===== config.mk =====
export PLATFORM = ihp-sg13g2
export DESIGN_NAME = fc_argmax
export DESIGN_NICKNAME = d
export VERILOG_FILES = /design/src/rtl/fc_argmax.sv
export SDC_FILE = /design/constraint.sdc
export NUM_CORES = 1
export LEC_CHECK = 0
export ABC_AREA = 0
export BUFFER_PORTS_ARGS = -buffer_cell sg13g2_buf_2
export CAP_MARGIN = 30
export CORE_ASPECT_RATIO = 0.9
export CORE_MARGIN = 35
export CORE_UTILIZATION = 50
export DETAILED_ROUTE_END_ITERATION = 12
export PLACE_DENSITY = 0.75
export SETUP_SLACK_MARGIN = 0.5
export SYNTH_ARGS = -nofsm -noshare
export SYNTH_HDL_FRONTEND = slang
export SYNTH_SLANG_ARGS = --single-unit
export TNS_END_PERCENT = 1

===== constraint.sdc =====
create_clock -name clk -period 8.5 [get_ports clk]
set_input_delay 0.85 -clock clk [delete_from_list [all_inputs] [get_ports clk]]
set_output_delay 0.85 -clock clk [all_outputs]
set_load 0.1 [all_outputs]

===== src/rtl/fc_argmax.sv =====
// fc_argmax: after the accelerator signals fc2_done, reads the FC2 class
// scores back from SRAM_f, finds the largest signed score (lowest index on a
// tie) and reports it with a single-cycle result_valid pulse.
//
// Read timing: the word address is presented while in RD, SRAM_f returns the
// word one cycle later, and that word is captured in r_rdata. It is compared
// one cycle after that. RD therefore runs one cycle past the last address, so
// the final word is still in flight. LAST compares that final word. The
// default 3-word scan takes 5 busy cycles, and FIN follows.
module fc_argmax #(
  parameter int NUM_CLASS      = 10,
  parameter int SCORE_WIDTH    = 8,
  parameter int BYTES_PER_WORD = 4
) (
  input  logic                                  clk,
  input  logic                                  srstn,
  input  logic                                  fc2_done,
  output logic [1:0]                            sram_raddr_f,
  input  logic [BYTES_PER_WORD*SCORE_WIDTH-1:0] sram_rdata_f,
  output logic                                  busy,
  output logic                                  result_valid,
  output logic [3:0]                            class_id,
  output logic [SCORE_WIDTH-1:0]                max_score
);

  localparam int NUM_WORDS = (NUM_CLASS + BYTES_PER_WORD - 1) / BYTES_PER_WORD;
  localparam logic [2:0] LP_WORDS = 3'(NUM_WORDS);

  typedef enum logic [1:0] {
    S_IDLE,
    S_RD,
    S_LAST,
    S_FIN
  } state_t;

  state_t                                 r_state;
  state_t                                 w_next_state;
  logic [2:0]                             r_w;          // words issued so far
  logic                                   w_issue;
  logic                                   r_bus_vld;    // sram_rdata_f holds a requested word
  logic [1:0]                             r_bus_word;
  logic                                   r_data_vld;   // r_rdata holds a requested word
  logic [1:0]                             r_data_word;
  logic [BYTES_PER_WORD*SCORE_WIDTH-1:0]  r_rdata;
  logic                                   r_max_vld;    // running max is not "empty"
  logic signed [SCORE_WIDTH-1:0]          r_max;
  logic [3:0]                             r_idx;

  logic                                   w_word_vld;
  logic signed [SCORE_WIDTH-1:0]          w_word_max;
  logic [3:0]                             w_word_idx;
  logic signed [SCORE_WIDTH-1:0]          w_lane_score;
  logic [3:0]                             w_lane_idx;
  logic                                   w_take;
  logic signed [SCORE_WIDTH-1:0]          w_mrg_max;
  logic [3:0]                             w_mrg_idx;

  assign w_issue = (r_state == S_RD) && (r_w < LP_WORDS);

  // Next-state decode and the outputs derived from the state.
  always_comb begin
    // NOTE: every always_comb output gets a default first so no path leaves it unassigned (which would infer a latch).
    w_next_state = r_state;
    busy         = 1'b0;
    result_valid = 1'b0;
    sram_raddr_f = 2'd0;
    case (r_state)
      S_IDLE: begin
        if (fc2_done) w_next_state = S_RD;
      end
      S_RD: begin
        busy = 1'b1;
        if (w_issue) sram_raddr_f = r_w[1:0];
        if (r_w == LP_WORDS) w_next_state = S_LAST;
      end
      S_LAST: begin
        busy         = 1'b1;
        w_next_state = S_FIN;
      end
      S_FIN: begin
        result_valid = 1'b1;
        w_next_state = S_IDLE;
      end
      default: w_next_state = S_IDLE;
    endcase
  end

  // Lane chain over the captured word (lane 0 first), then a strict-greater merge into the running max.
  always_comb begin
    w_word_vld   = 1'b0;
    w_word_max   = '0;
    w_word_idx   = '0;
    w_lane_score = '0;
    w_lane_idx   = '0;
    for (int j = 0; j < BYTES_PER_WORD; j++) begin
      w_lane_score = r_rdata[(BYTES_PER_WORD-j)*SCORE_WIDTH-1 -: SCORE_WIDTH];
      w_lane_idx   = {r_data_word, j[1:0]};
      if ((int'(w_lane_idx) < NUM_CLASS) && (!w_word_vld || (w_lane_score > w_word_max))) begin
        w_word_vld = 1'b1;
        w_word_max = w_lane_score;
        w_word_idx = w_lane_idx;
      end
    end
    w_take    = w_word_vld && (!r_max_vld || (w_word_max > r_max));
    w_mrg_max = w_take ? w_word_max : r_max;
    w_mrg_idx = w_take ? w_word_idx : r_idx;
  end

  // State, read pipeline, running max and result registers.
  always_ff @(posedge clk) begin
    // NOTE: sequential state uses non-blocking assignments so every flop samples the pre-edge values.
    if (srstn) begin
      r_state     <= S_IDLE;
      r_w         <= '0;
      r_bus_vld   <= 1'b0;
      r_bus_word  <= '0;
      r_data_vld  <= 1'b0;
      r_data_word <= '0;
      r_rdata     <= '0;
      r_max_vld   <= 1'b0;
      r_max       <= '0;
      r_idx       <= '0;
      class_id    <= '0;
      max_score   <= '0;
    end else begin
      r_state     <= w_next_state;
      r_bus_vld   <= w_issue;
      r_bus_word  <= r_w[1:0];
      r_data_vld  <= r_bus_vld;
      r_data_word <= r_bus_word;
      r_rdata     <= sram_rdata_f;

      if (r_state == S_IDLE) r_w <= '0;
      else if (w_issue)      r_w <= r_w + 3'd1;

      if ((r_state == S_IDLE) && fc2_done) begin
        r_max_vld <= 1'b0;
      end else if (r_data_vld) begin
        r_max_vld <= 1'b1;
        r_max     <= w_mrg_max;
        r_idx     <= w_mrg_idx;
      end

      // The final word merges in LAST, so the result becomes visible exactly in FIN.
      if (r_state == S_LAST) begin
        class_id  <= w_mrg_idx;
        max_score <= w_mrg_max;
      end
    end
  end

endmodule


==> flow_metrics.py, run 1 <==
metrics = {
    "run_status": {
        "status": "finished, violations left",
        "violations": "fanout limit",
    },
    "sta": {
        "fin_hold_ws_ns": 0.260,
        "fin_crit_sh": 0.465,
        "hold_viol_final": 0,
        "setup_viol": 0,
        "rsz0062_at_grt": "no",
        "drv_slew": 0,
        "clock_skew_ns": 0.0106,
        "fin_setup_tns_ns": 0,
        "slew_headroom": 0.822,
        "finalCriticalPeriod_ns": 3.95,
        "drv_fanout": 1,
        "worst_pin_slew_ns": 0.445,
        "max_clock_freq_ghz": 0.253,
    },
    "clock_tree": {
        "cts_tree": "built",
        "cts_hold_buf": 0,
        "ctsResizeCount": 0,
        "cts_setup_buffers": 0,
        "cts.sinks": 68,
        "path_clk_slew_ns": 0.03,
        "clock_latency_ns": 0.34,
        "cts_buffer_depth": 2,
        "ctsRootBufferMaster": "buf_4",
        "numCtsBuffers": 17,
        "htreeDepth": 4,
    },
    "global_routing": {
        "grt_overflow_total": 0,
        "grt_pass1_wl_mm": 28.6,
        "antenna_found_initial": 0,
        "track_usage": 0.0610,
        "grt_pass1_vias": 4576,
        "grt_max_degree": 17,
    },
    "worst_setup_path": {
        "worstPathRequired_ns": 8.71,
        "crit_type": "register to register",
        "reg2reg_depth": 20,
        "r2r_start": "r_data_word[1]",
        "r2r-end": "max_score[0]",
        "end_kind": "register",
        "critPathLaunchType": "register",
        "cp_max_fo": 8,
        "cp.arrival_ns": 4.16,
        "r2r_slack_ns": 4.55,
    },
    "min_path": {
        "hold_path_end": "r_data_vld",
        "min_path_cells": 1,
        "hold_start": "r_bus_vld",
        "hold_class": "register to register",
    },
    "place": {
        "io_buffers": 50,
        "gp_congestion": 0.493,
        "hpwl_mm": 14.4,
        "dpl_cell_area_sq_um": 9110,
        "dp_cells": 708,
    },
    "detailed_routing": {
        "via_per_inst": 6.21,
        "drc_errors": 0,
        "routed_wl_mm": 18.0,
        "drt_iter0_markers": 183,
        "vias": 4574,
        "avgRoutedWirePerCell_um": 24.4,
        "firstDrtPassIters": 4,
        "drtAntennaViolNets": 0,
    },
    "floorplan": {
        "die-area_sq_um": 40100,
        "fp.dieH_um": 194,
        "coreArea_sq_um": 16000,
        "io_pins": 51,
        "start_util": 0.529,
        "tap-cell-count": 0,
        "die_w_um": 207,
        "floorplan.rows": 31,
    },
    "layout": {
        "nNetsFinal": 762,
        "area_delta_synth_final_pct": 12.9,
        "drive_gt1_frac": 0.0950,
        "fillers": 899,
        "fin_cells": 737,
        "fin_area_sq_um": 9570,
        "diodes": 0,
        "multi_input_area_sq_um": 4310,
        "seq_area_sq_um": 3330,
    },
    "power": {
        "leakagePower_nw": 442,
        "power_uw": 821,
        "powerDensity_nw_per_um2": 85.8,
        "ir_drop_v": 0.00242,
    },
    "synth": {
        "yosysUniqueCellTypes": 32,
        "syn-cell-area_sq_um": 8480,
        "avgSynthCellArea_sq_um": 14.0,
        "yosys_register_bits": 68,
        "ys_seq_area_frac": 0.393,
        "synthFlopType": "dfrbpq_1",
        "yosysWarnings": 1,
        "synth_cells": 604,
    },
    "run": {
        "drv_cap": 0,
    },
}
==> through the flow <==
| step | utilization | setup slack [ns] |
|---|---|---|
| floorplan | - | 5.72 |
| global placement | 0.569 | 4.79 |
| detailed placement | 0.569 | 4.62 |
| CTS | 0.597 | 4.60 |
| global route | 0.597 | 4.34 |
| finish | 0.597 | 4.55 |
==> cell usage in the layout, fill, tap and decap left out, types with 3 or more instances in the layout <==
cell,count
o21ai_1,76
dfrbpq_1,68
tiehi,68
inv_1,59
nand2_1,58
buf_2,50
a21oi_1,47
nor2b_1,46
buf_1,37
nor2_1,30
nand3_1,23
a22oi_1,20
mux2_1,19
nand2b_1,18
a221oi_1,18
nand4_1,17
nor3_1,16
buf_8,16
a21o_1,8
and2_1,7
or4_1,7
or3_1,7
nor4_1,5
or2_1,5
and4_1,4
nand3b_1,3
==> layout make-up <==
class / count / share of cell area
multi-input combinational: 438 / 0.450
sequential: 68 / 0.348
timing repair buffer: 87 / 0.0755
tie: 68 / 0.0516
clock buffer: 17 / 0.0409
inverter: 47 / 0.0267
clock inverter: 12 / 0.00682
==> worst max path at each step <==
stage,from,to,slack (ns),depth (start not counted)
global placement,r_data_word[1],max_score[2],4.79,19
global route,r_rdata[17],max_score[4],4.34,20
CTS,r_data_word[1],max_score[0],4.60,19
finish,r_data_word[1],max_score[0],4.55,20
detailed placement,r_data_word[1],max_score[0],4.62,19
floorplan,r_data_word[1],max_score[4],5.72,22
==> power breakdown <==
group	total [mW]	switching (mW)	internal, mW
Sequential	0.453	0.00899	0.444
Clock	0.242	0.0958	0.146
Combinational	0.126	0.0742	0.0520
==> layer usage <==
layer   routed length, um  vias to the layer above  share of wire  global-route usage
Metal2               8820                     2048           0.49               0.147
Metal4                918                        3          0.051            0.000110
Metal3               8230                      176           0.46               0.102
Metal5                 34                        -         0.0019                   0
Metal1                  -                     2347              -                   -
==> logic make-up (layout without fill, tap and decap cells) <==
| kind of cell | count (synthesis) | in the layout | share of synthesized area |
|---|---|---|---|
| buffers and inverters | 97 | 163 | 0.0974 |
| multiplexers | 19 | 19 | 0.0407 |
| flip-flops | 68 | 68 | 0.393 |
| other | 1 | 68 | 0.000856 |
| XOR/XNOR | 1 | 1 | 0.00171 |
| AND/OR/NAND/NOR | 248 | 248 | 0.264 |
| AO/OA/AOI/OAI | 170 | 170 | 0.202 |
==> registers in the layout, summed over array words and instances (netlist names) <==
| register | cells |
|---|---|
| r_rdata | 32 |
| r_max_vld | 1 |
| r_w | 3 |
| r_data_word | 2 |
| r_bus_word | 2 |
| class_id | 4 |
| r_max | 8 |
| r_data_vld | 1 |
| max_score | 8 |
| r_idx | 4 |
| r_state | 2 |
| r_bus_vld | 1 |
==> critical path, cell delays in order, from the launching register on <==
cell and delay [ns]:
dfrbpq_1 0.28, and2_1 0.22, buf_1 0.19, nor4_1 0.08, a21o_1 0.13, a221oi_1 0.39
buf_1 0.25, o21ai_1 0.09, a22oi_1 0.08, and4_1 0.21, or3_1 0.17, buf_1 0.19
nand3b_1 0.19, a221oi_1 0.22, or2_1 0.12, a21oi_1 0.07, nor3_1 0.23, buf_1 0.22
buf_1 0.23, mux2_1 0.21, a21oi_1 0.07
==> cell usage after synthesis, types with 3 or more instances <==
| master | n | area [sq um] |
|---|---|---|
| or2_1 | 5 | 45.4 |
| a221oi_1 | 18 | 261 |
| buf_1 | 31 | 225 |
| nand2b_1 | 18 | 163 |
| nor2b_1 | 46 | 417 |
| dfrbpq_1 | 68 | 3330 |
| buf_2 | 3 | 27.2 |
| a22oi_1 | 20 | 217 |
| a21o_1 | 8 | 102 |
| nand4_1 | 17 | 185 |
| or4_1 | 7 | 102 |
| nor3_1 | 16 | 145 |
| buf_8 | 6 | 142 |
| inv_1 | 47 | 256 |
| nor2_1 | 30 | 218 |
| and2_1 | 7 | 63.5 |
| mux2_1 | 19 | 345 |
| nand3b_1 | 3 | 38.1 |
| nand2_1 | 58 | 421 |
| nand3_1 | 23 | 209 |
| buf_4 | 9 | 131 |
| a21oi_1 | 47 | 426 |
| nor4_1 | 5 | 54.4 |
| and4_1 | 4 | 58.1 |
| or3_1 | 7 | 88.9 |
| o21ai_1 | 76 | 689 |
Note: power is estimated with default switching activity, not from simulation.
==> run 2: changes to the inputs <==
==> constraint.sdc (replaced) <==
create_clock -name clk -period 3.8 [get_ports clk]
set_input_delay 0.38 -clock clk [delete_from_list [all_inputs] [get_ports clk]]
set_output_delay 0.38 -clock clk [all_outputs]
set_load 0.1 [all_outputs]
==> run 2 against run 1 <==
Effect of this change: the flow still finishes with violations (fanout limit); via count rose by 3.0%; combinational power rose to 2.5 times the previous value; first-iteration DRC count rose by 51%; sequential share of layout area fell by 0.81 points; power rose by 130%; hold slack got worse by 0.072 ns; global-route usage rose by 0.090 points; die area did not move; clock power rose by 120%; fmax rose by 23%; count of clock-buffer cells in the layout did not move; cell area rose by 2.5%.
==> flow_metrics.py, run 2 (synthesis results as in run 1) <==
metrics = {
    "clock_tree": {
        "cts_buffer_depth": 2,
        "cts_tree": "built",
        "clock_latency_ns": 0.34,
        "path_clk_slew_ns": 0.03,
        "cts_hold_buf": 0,
        "cts.sinks": 68,
        "numCtsBuffers": 17,
        "ctsRootBufferMaster": "buf_4",
        "htreeDepth": 4,
    },
    "power": {
        "powerDensity_nw_per_um2": 190,
        "clkPwrFrac": 0.287,
        "switching_share": 0.220,
        "p_sw_uw": 410,
        "leakagePower_nw": 431,
        "combPwrFrac": 0.170,
        "intPower_mw": 1.46,
        "power_mw": 1.87,
        "seqPwrFrac": 0.543,
        "ir_drop_v": 0.00252,
    },
    "detailed_routing": {
        "avgRoutedWirePerCell_um": 24.5,
        "routed_wl_mm": 18.6,
        "firstDrtPassIters": 4,
        "drtAntennaViolNets": 0,
        "vias": 4710,
        "via_per_inst": 6.21,
        "drc_errors": 0,
        "drt_iter0_markers": 277,
    },
    "worst_setup_path": {
        "cp.arrival_ns": 3.42,
        "worstPathRequired_ns": 4.01,
        "cp_max_fo": 8,
        "critPathLaunchType": "register",
        "crit_chain": "and2_2 > or4_1 > a221oi_1 > a221oi_1 > buf_2 > buf_2 > or3_1 > a22oi_1 > and4_1 > or3_1 > buf_1 > buf_1 > mux2_1 > or3_1 > o21ai_1 > a221oi_1 > buf_1 > nor3_2 > buf_4 > mux2_1 > a21oi_1",
        "end_kind": "register",
        "crit_type": "register to register",
        "cpMaxStageDelayCell": "dfrbpq_2",
        "slowest_delay_ns": 0.22,
    },
    "floorplan": {
        "io_pins": 51,
        "die_w_um": 207,
        "start_util": 0.529,
        "fp.dieH_um": 194,
        "die-area_sq_um": 40100,
        "floorplan.rows": 31,
        "tap-cell-count": 0,
        "coreArea_sq_um": 16000,
    },
    "place": {
        "dpl_cell_area_sq_um": 9120,
        "io_buffers": 50,
        "dpl_worst_slack_ns": 0.267,
        "hpwl_mm": 14.7,
        "gp_congestion": 0.495,
    },
    "layout": {
        "largest_reg_flops": 32,
        "top_register": "r_rdata",
        "nNetsFinal": 783,
        "fin_area_sq_um": 9810,
        "area_delta_synth_final_pct": 15.8,
        "diodes": 0,
        "fillers": 884,
        "final_cell_mix": "76 x o21ai_1, 68 x tiehi, 66 x dfrbpq_1",
        "reg.largest.list": "r_rdata x32, max_score x8, r_max x8",
        "final_common_cell": "o21ai_1",
        "drive_gt1_frac": 0.120,
    },
    "sta": {
        "rsz0062_at_grt": "no",
        "drv_fanout": 1,
        "setup_viol": 0,
        "layout_setup_ws_ns": 0.589,
        "finalCriticalPeriod_ns": 3.21,
        "worst_pin_slew_ns": 0.274,
        "hold_viol_final": 0,
        "clock_skew_ns": 0.00580,
        "drv_slew": 0,
        "max_clock_freq_ghz": 0.311,
        "fin_setup_tns_ns": 0,
        "slew_headroom": 0.891,
        "fin_crit_sh": 0.845,
    },
    "global_routing": {
        "grt_overflow_total": 0,
        "grt_pass1_vias": 4545,
        "grt_max_degree": 17,
        "grt_pass1_wl_mm": 28.7,
        "track_usage": 0.0619,
        "antenna_found_initial": 0,
    },
    "min_path": {
        "hold_class": "primary input to register",
    },
    "run_status": {
        "status": "finished, violations left",
        "violations": "fanout limit",
    },
    "run": {
        "drv_cap": 0,
    },
}
[run 2: layout make-up]
cell class,count,area (sq um),area share
tie,68,494,0.0503
clock inverter,12,65.3,0.00666
sequential,68,3330,0.340
timing repair buffer,108,929,0.0947
clock buffer,17,392,0.0399
multi-input combinational,438,4340,0.442
inverter,47,258,0.0263
[run 2: per-layer routing]
| metal | track usage | routed length (um) |
|---|---|---|
| Metal2 | 0.148 | 9050 |
| Metal3 | 0.104 | 8450 |
| Metal4 | 0.000330 | 1080 |
| Metal5 | 0 | 12 |
[run 2: per-stage QoR]
step,hold WS (ns),util,std cells
after floorplan,0.246,-,671
after global placement,0.253,0.569,709
after detailed placement,0.254,0.569,709
after CTS,0.168,0.601,744
after global routing,0.142,0.612,758
final,0.188,0.612,758
[run 2: power by group through the flow]
stage / combinational, mW / clock [mW] / sequential (mW)
floorplan: 0.236 / 0 / 1.01
global route: 0.343 / 0.581 / 1.01
detailed placement: 0.276 / 0 / 1.02
global placement: 0.270 / 0 / 1.02
CTS: 0.284 / 0.550 / 1.01
finish: 0.317 / 0.537 / 1.01
[run 2: worst max-delay path, delay by kind of cell (launching register included)]
| kind | cells | cell delay, ns |
|---|---|---|
| flip-flops | 1 | 0.22 |
| multiplexers | 2 | 0.34 |
| AO/OA/AOI/OAI | 6 | 0.63 |
| buffers and inverters | 6 | 0.74 |
| AND/OR/NAND/NOR | 7 | 1.15 |
[run 2: worst paths after layout]
kind / start / end / slack [ns] / cells after the start
setup / recovery: r_data_word[1] / max_score[1] / 0.59 / 21
hold reg to reg: r_bus_vld / r_data_vld / 0.27 / 1
setup reg to reg: r_data_word[1] / max_score[1] / 0.59 / 21
hold / removal: sram_rdata_f[19] / r_rdata[19] / 0.19 / 2
[run 2: timing repair]
item | CTS | global route
pin swaps | 3 | 14
setup buffers | 6 | 14
setup endpoints to repair | 23 | 23
resized for setup | 3 | 19
==> run 3: changes to the inputs <==
==> constraint.sdc (replaced) <==
create_clock -name clk -period 3.1 [get_ports clk]
set_input_delay 0.31 -clock clk [delete_from_list [all_inputs] [get_ports clk]]
set_output_delay 0.31 -clock clk [all_outputs]
set_load 0.1 [all_outputs]
==> run 3 against run 2 <==
Effect of this change: the run still ends with fanout limit unresolved; utilization rose by 3.2 points; sequential share of layout area down 1.6 points; die area stayed put; critical path depth down 2; worst setup slack got worse by 0.51 ns; via count rose by 4.6%; sequential power grew 23%; combinational power is 33% higher; fmax grew 6.2%; clock power up 24%; flip-flop and latch count is the same; critical path type unchanged; largest cell class unchanged.
==> flow_metrics.py, run 3 (synthesis results as in run 1) <==
metrics = {
    "run": {
        "drv_cap": 0,
    },
    "layout": {
        "fin_cells": 802,
        "final_cell_mix": "80 x buf_1, 76 x o21ai_1, 68 x tiehi",
        "reg.largest.list": "r_rdata x32, max_score x8, r_max x8",
        "fillers": 855,
        "nNetsFinal": 827,
        "diodes": 0,
        "largest_reg_flops": 32,
        "area_delta_synth_final_pct": 21.8,
        "top_register": "r_rdata",
        "drive_gt1_frac": 0.152,
        "fin_area_sq_um": 10300,
        "final_common_cell": "buf_1",
    },
    "worst_setup_path": {
        "worst-path-buf-inv": 4,
        "cpMaxStageDelayCell": "a221oi_1",
        "critPathLaunchType": "register",
        "cp.arrival_ns": 3.23,
        "crit_chain": "nor2b_2 > or4_1 > a221oi_1 > a221oi_1 > buf_1 > or2_1 > buf_1 > o21ai_1 > and4_1 > or3_2 > buf_4 > mux2_1 > o21ai_1 > nand3_1 > a221oi_1 > or3_2 > buf_8 > nand4_1 > a21oi_1",
        "slowest_delay_ns": 0.22,
        "end_kind": "register",
        "crit_type": "register to register",
        "cp_top_family": "simple AND/OR/NAND/NOR gates",
        "worstPathRequired_ns": 3.31,
        "cp_max_fo": 7,
        "cp_common_cell": "a221oi_1",
    },
    "power": {
        "combPwrFrac": 0.181,
        "intPower_mw": 1.81,
        "clkPwrFrac": 0.286,
        "switching_share": 0.224,
        "ir_drop_v": 0.00297,
        "power_mw": 2.33,
        "powerDensity_nw_per_um2": 226,
        "p_sw_uw": 522,
        "seqPwrFrac": 0.533,
        "leakagePower_nw": 408,
    },
    "detailed_routing": {
        "wl_metal3_mm": 8.45,
        "drtAntennaViolNets": 0,
        "routed_wl_mm": 19.7,
        "drc_errors": 0,
        "wl_metal2_mm": 9.57,
        "avgRoutedWirePerCell_um": 24.5,
        "via_per_inst": 6.14,
        "vias": 4925,
        "dr_wl_metal4_mm": 1.57,
        "drt_iter0_markers": 257,
        "firstDrtPassIters": 5,
    },
    "global_routing": {
        "grt_pass1_wl_mm": 30.1,
        "grt_max_degree": 17,
        "antenna_found_initial": 0,
        "track_usage": 0.0649,
        "grt_overflow_total": 0,
        "grt_pass1_vias": 4651,
    },
    "clock_tree": {
        "cts_buffer_depth": 2,
        "htreeDepth": 4,
        "numCtsBuffers": 17,
        "path_clk_slew_ns": 0.04,
        "ctsRootBufferMaster": "buf_4",
        "clock_latency_ns": 0.34,
        "cts.sinks": 68,
        "cts_tree": "built",
    },
    "sta": {
        "clock_skew_ns": 0.00464,
        "setup_viol": 0,
        "max_clock_freq_ghz": 0.331,
        "fin_crit_sh": 0.975,
        "worst_pin_slew_ns": 0.303,
        "rsz0062_at_grt": "yes",
        "hold_viol_final": 0,
        "drv_fanout": 1,
        "slew_headroom": 0.879,
        "drv_slew": 0,
        "fin_setup_tns_ns": 0,
        "finalCriticalPeriod_ns": 3.02,
    },
    "run_status": {
        "violations": "fanout limit",
        "status": "finished, violations left",
    },
    "place": {
        "io_buffers": 50,
        "dp_cells": 729,
        "hpwl_mm": 15.1,
        "dpl_cell_area_sq_um": 9310,
        "gp_congestion": 0.509,
    },
    "floorplan": {
        "io_pins": 51,
        "die-area_sq_um": 40100,
        "die_w_um": 207,
        "floorplan.rows": 31,
        "fp.dieH_um": 194,
        "coreArea_sq_um": 16000,
        "start_util": 0.529,
        "tap-cell-count": 0,
    },
    "min_path": {
        "hold_class": "primary input to register",
    },
}
## run 3: changes by cell type in the layout (fill, tap and decap cells not counted), sizes merged
cell,change
buf,+44
## run 3: worst paths after layout
check / from / end / slack, ns / cells after the start
setup / recovery: r_rdata[30] / r_max[6] / 0.08 / 19
hold / removal: sram_rdata_f[31] / r_rdata[31] / 0.12 / 2
setup reg to reg: r_rdata[30] / r_max[6] / 0.08 / 19
hold reg to reg: r_bus_word[1] / r_data_word[1] / 0.26 / 1
## run 3: final cells by class
type                       instances  area (sq um)  share of cell area
multi-input combinational        438          4410               0.427
sequential                        68          3350               0.324
timing repair buffer             152          1360               0.131
tie                               68           494              0.0478
clock buffer                      17           392              0.0380
inverter                          47           258              0.0250
clock inverter                    12          65.3             0.00633
## run 3: power groups by stage
| stage | Clock [mW] | Sequential [mW] | Combinational [mW] |
|---|---|---|---|
| 4_1_cts | 0.684 | 1.24 | 0.397 |
| 3_3_place_gp | 0 | 1.25 | 0.344 |
| 6_report | 0.668 | 1.24 | 0.423 |
| 5_1_grt | 0.722 | 1.24 | 0.458 |
| 3_5_place_dp | 0 | 1.25 | 0.354 |
| 2_1_floorplan | 0 | 1.24 | 0.290 |
## run 3: metrics by stage
step	setup WS, ns	hold slack [ns]	util
4_1_cts	0.203	0.0933	0.632
3_3_place_gp	0.100	0.250	0.581
2_1_floorplan	0.319	0.246	-
3_5_place_dp	-0.114	0.251	0.581
5_1_grt	-0.108	0.0867	0.644
6_report	0.0779	0.119	0.644
## run 3: timing repair
action | CTS | global route
hold buffers | 0 | 0
setup buffers | 30 | 14
gates resized for setup | 26 | 21
setup endpoints to repair | 24 | 24
pin swaps | 30 | 31
## run 3: worst register-to-register path, stage by stage (launching register included)
cell and delay, ns:
dfrbpq_2 0.20, nor2b_2 0.10, or4_1 0.21, a221oi_1 0.16, a221oi_1 0.15, buf_1 0.11, or2_1 0.15, buf_1 0.09
o21ai_1 0.14, and4_1 0.20, or3_2 0.13, buf_4 0.11, mux2_1 0.18, o21ai_1 0.10, nand3_1 0.10, a221oi_1 0.22
or3_2 0.21, buf_8 0.09, nand4_1 0.14, a21oi_1 0.11
## run 3: layer usage
metal   part of all wire  track usage
Metal5            0.0043            0
Metal4             0.080      0.00275
Metal3              0.43        0.103
Metal2              0.49        0.160
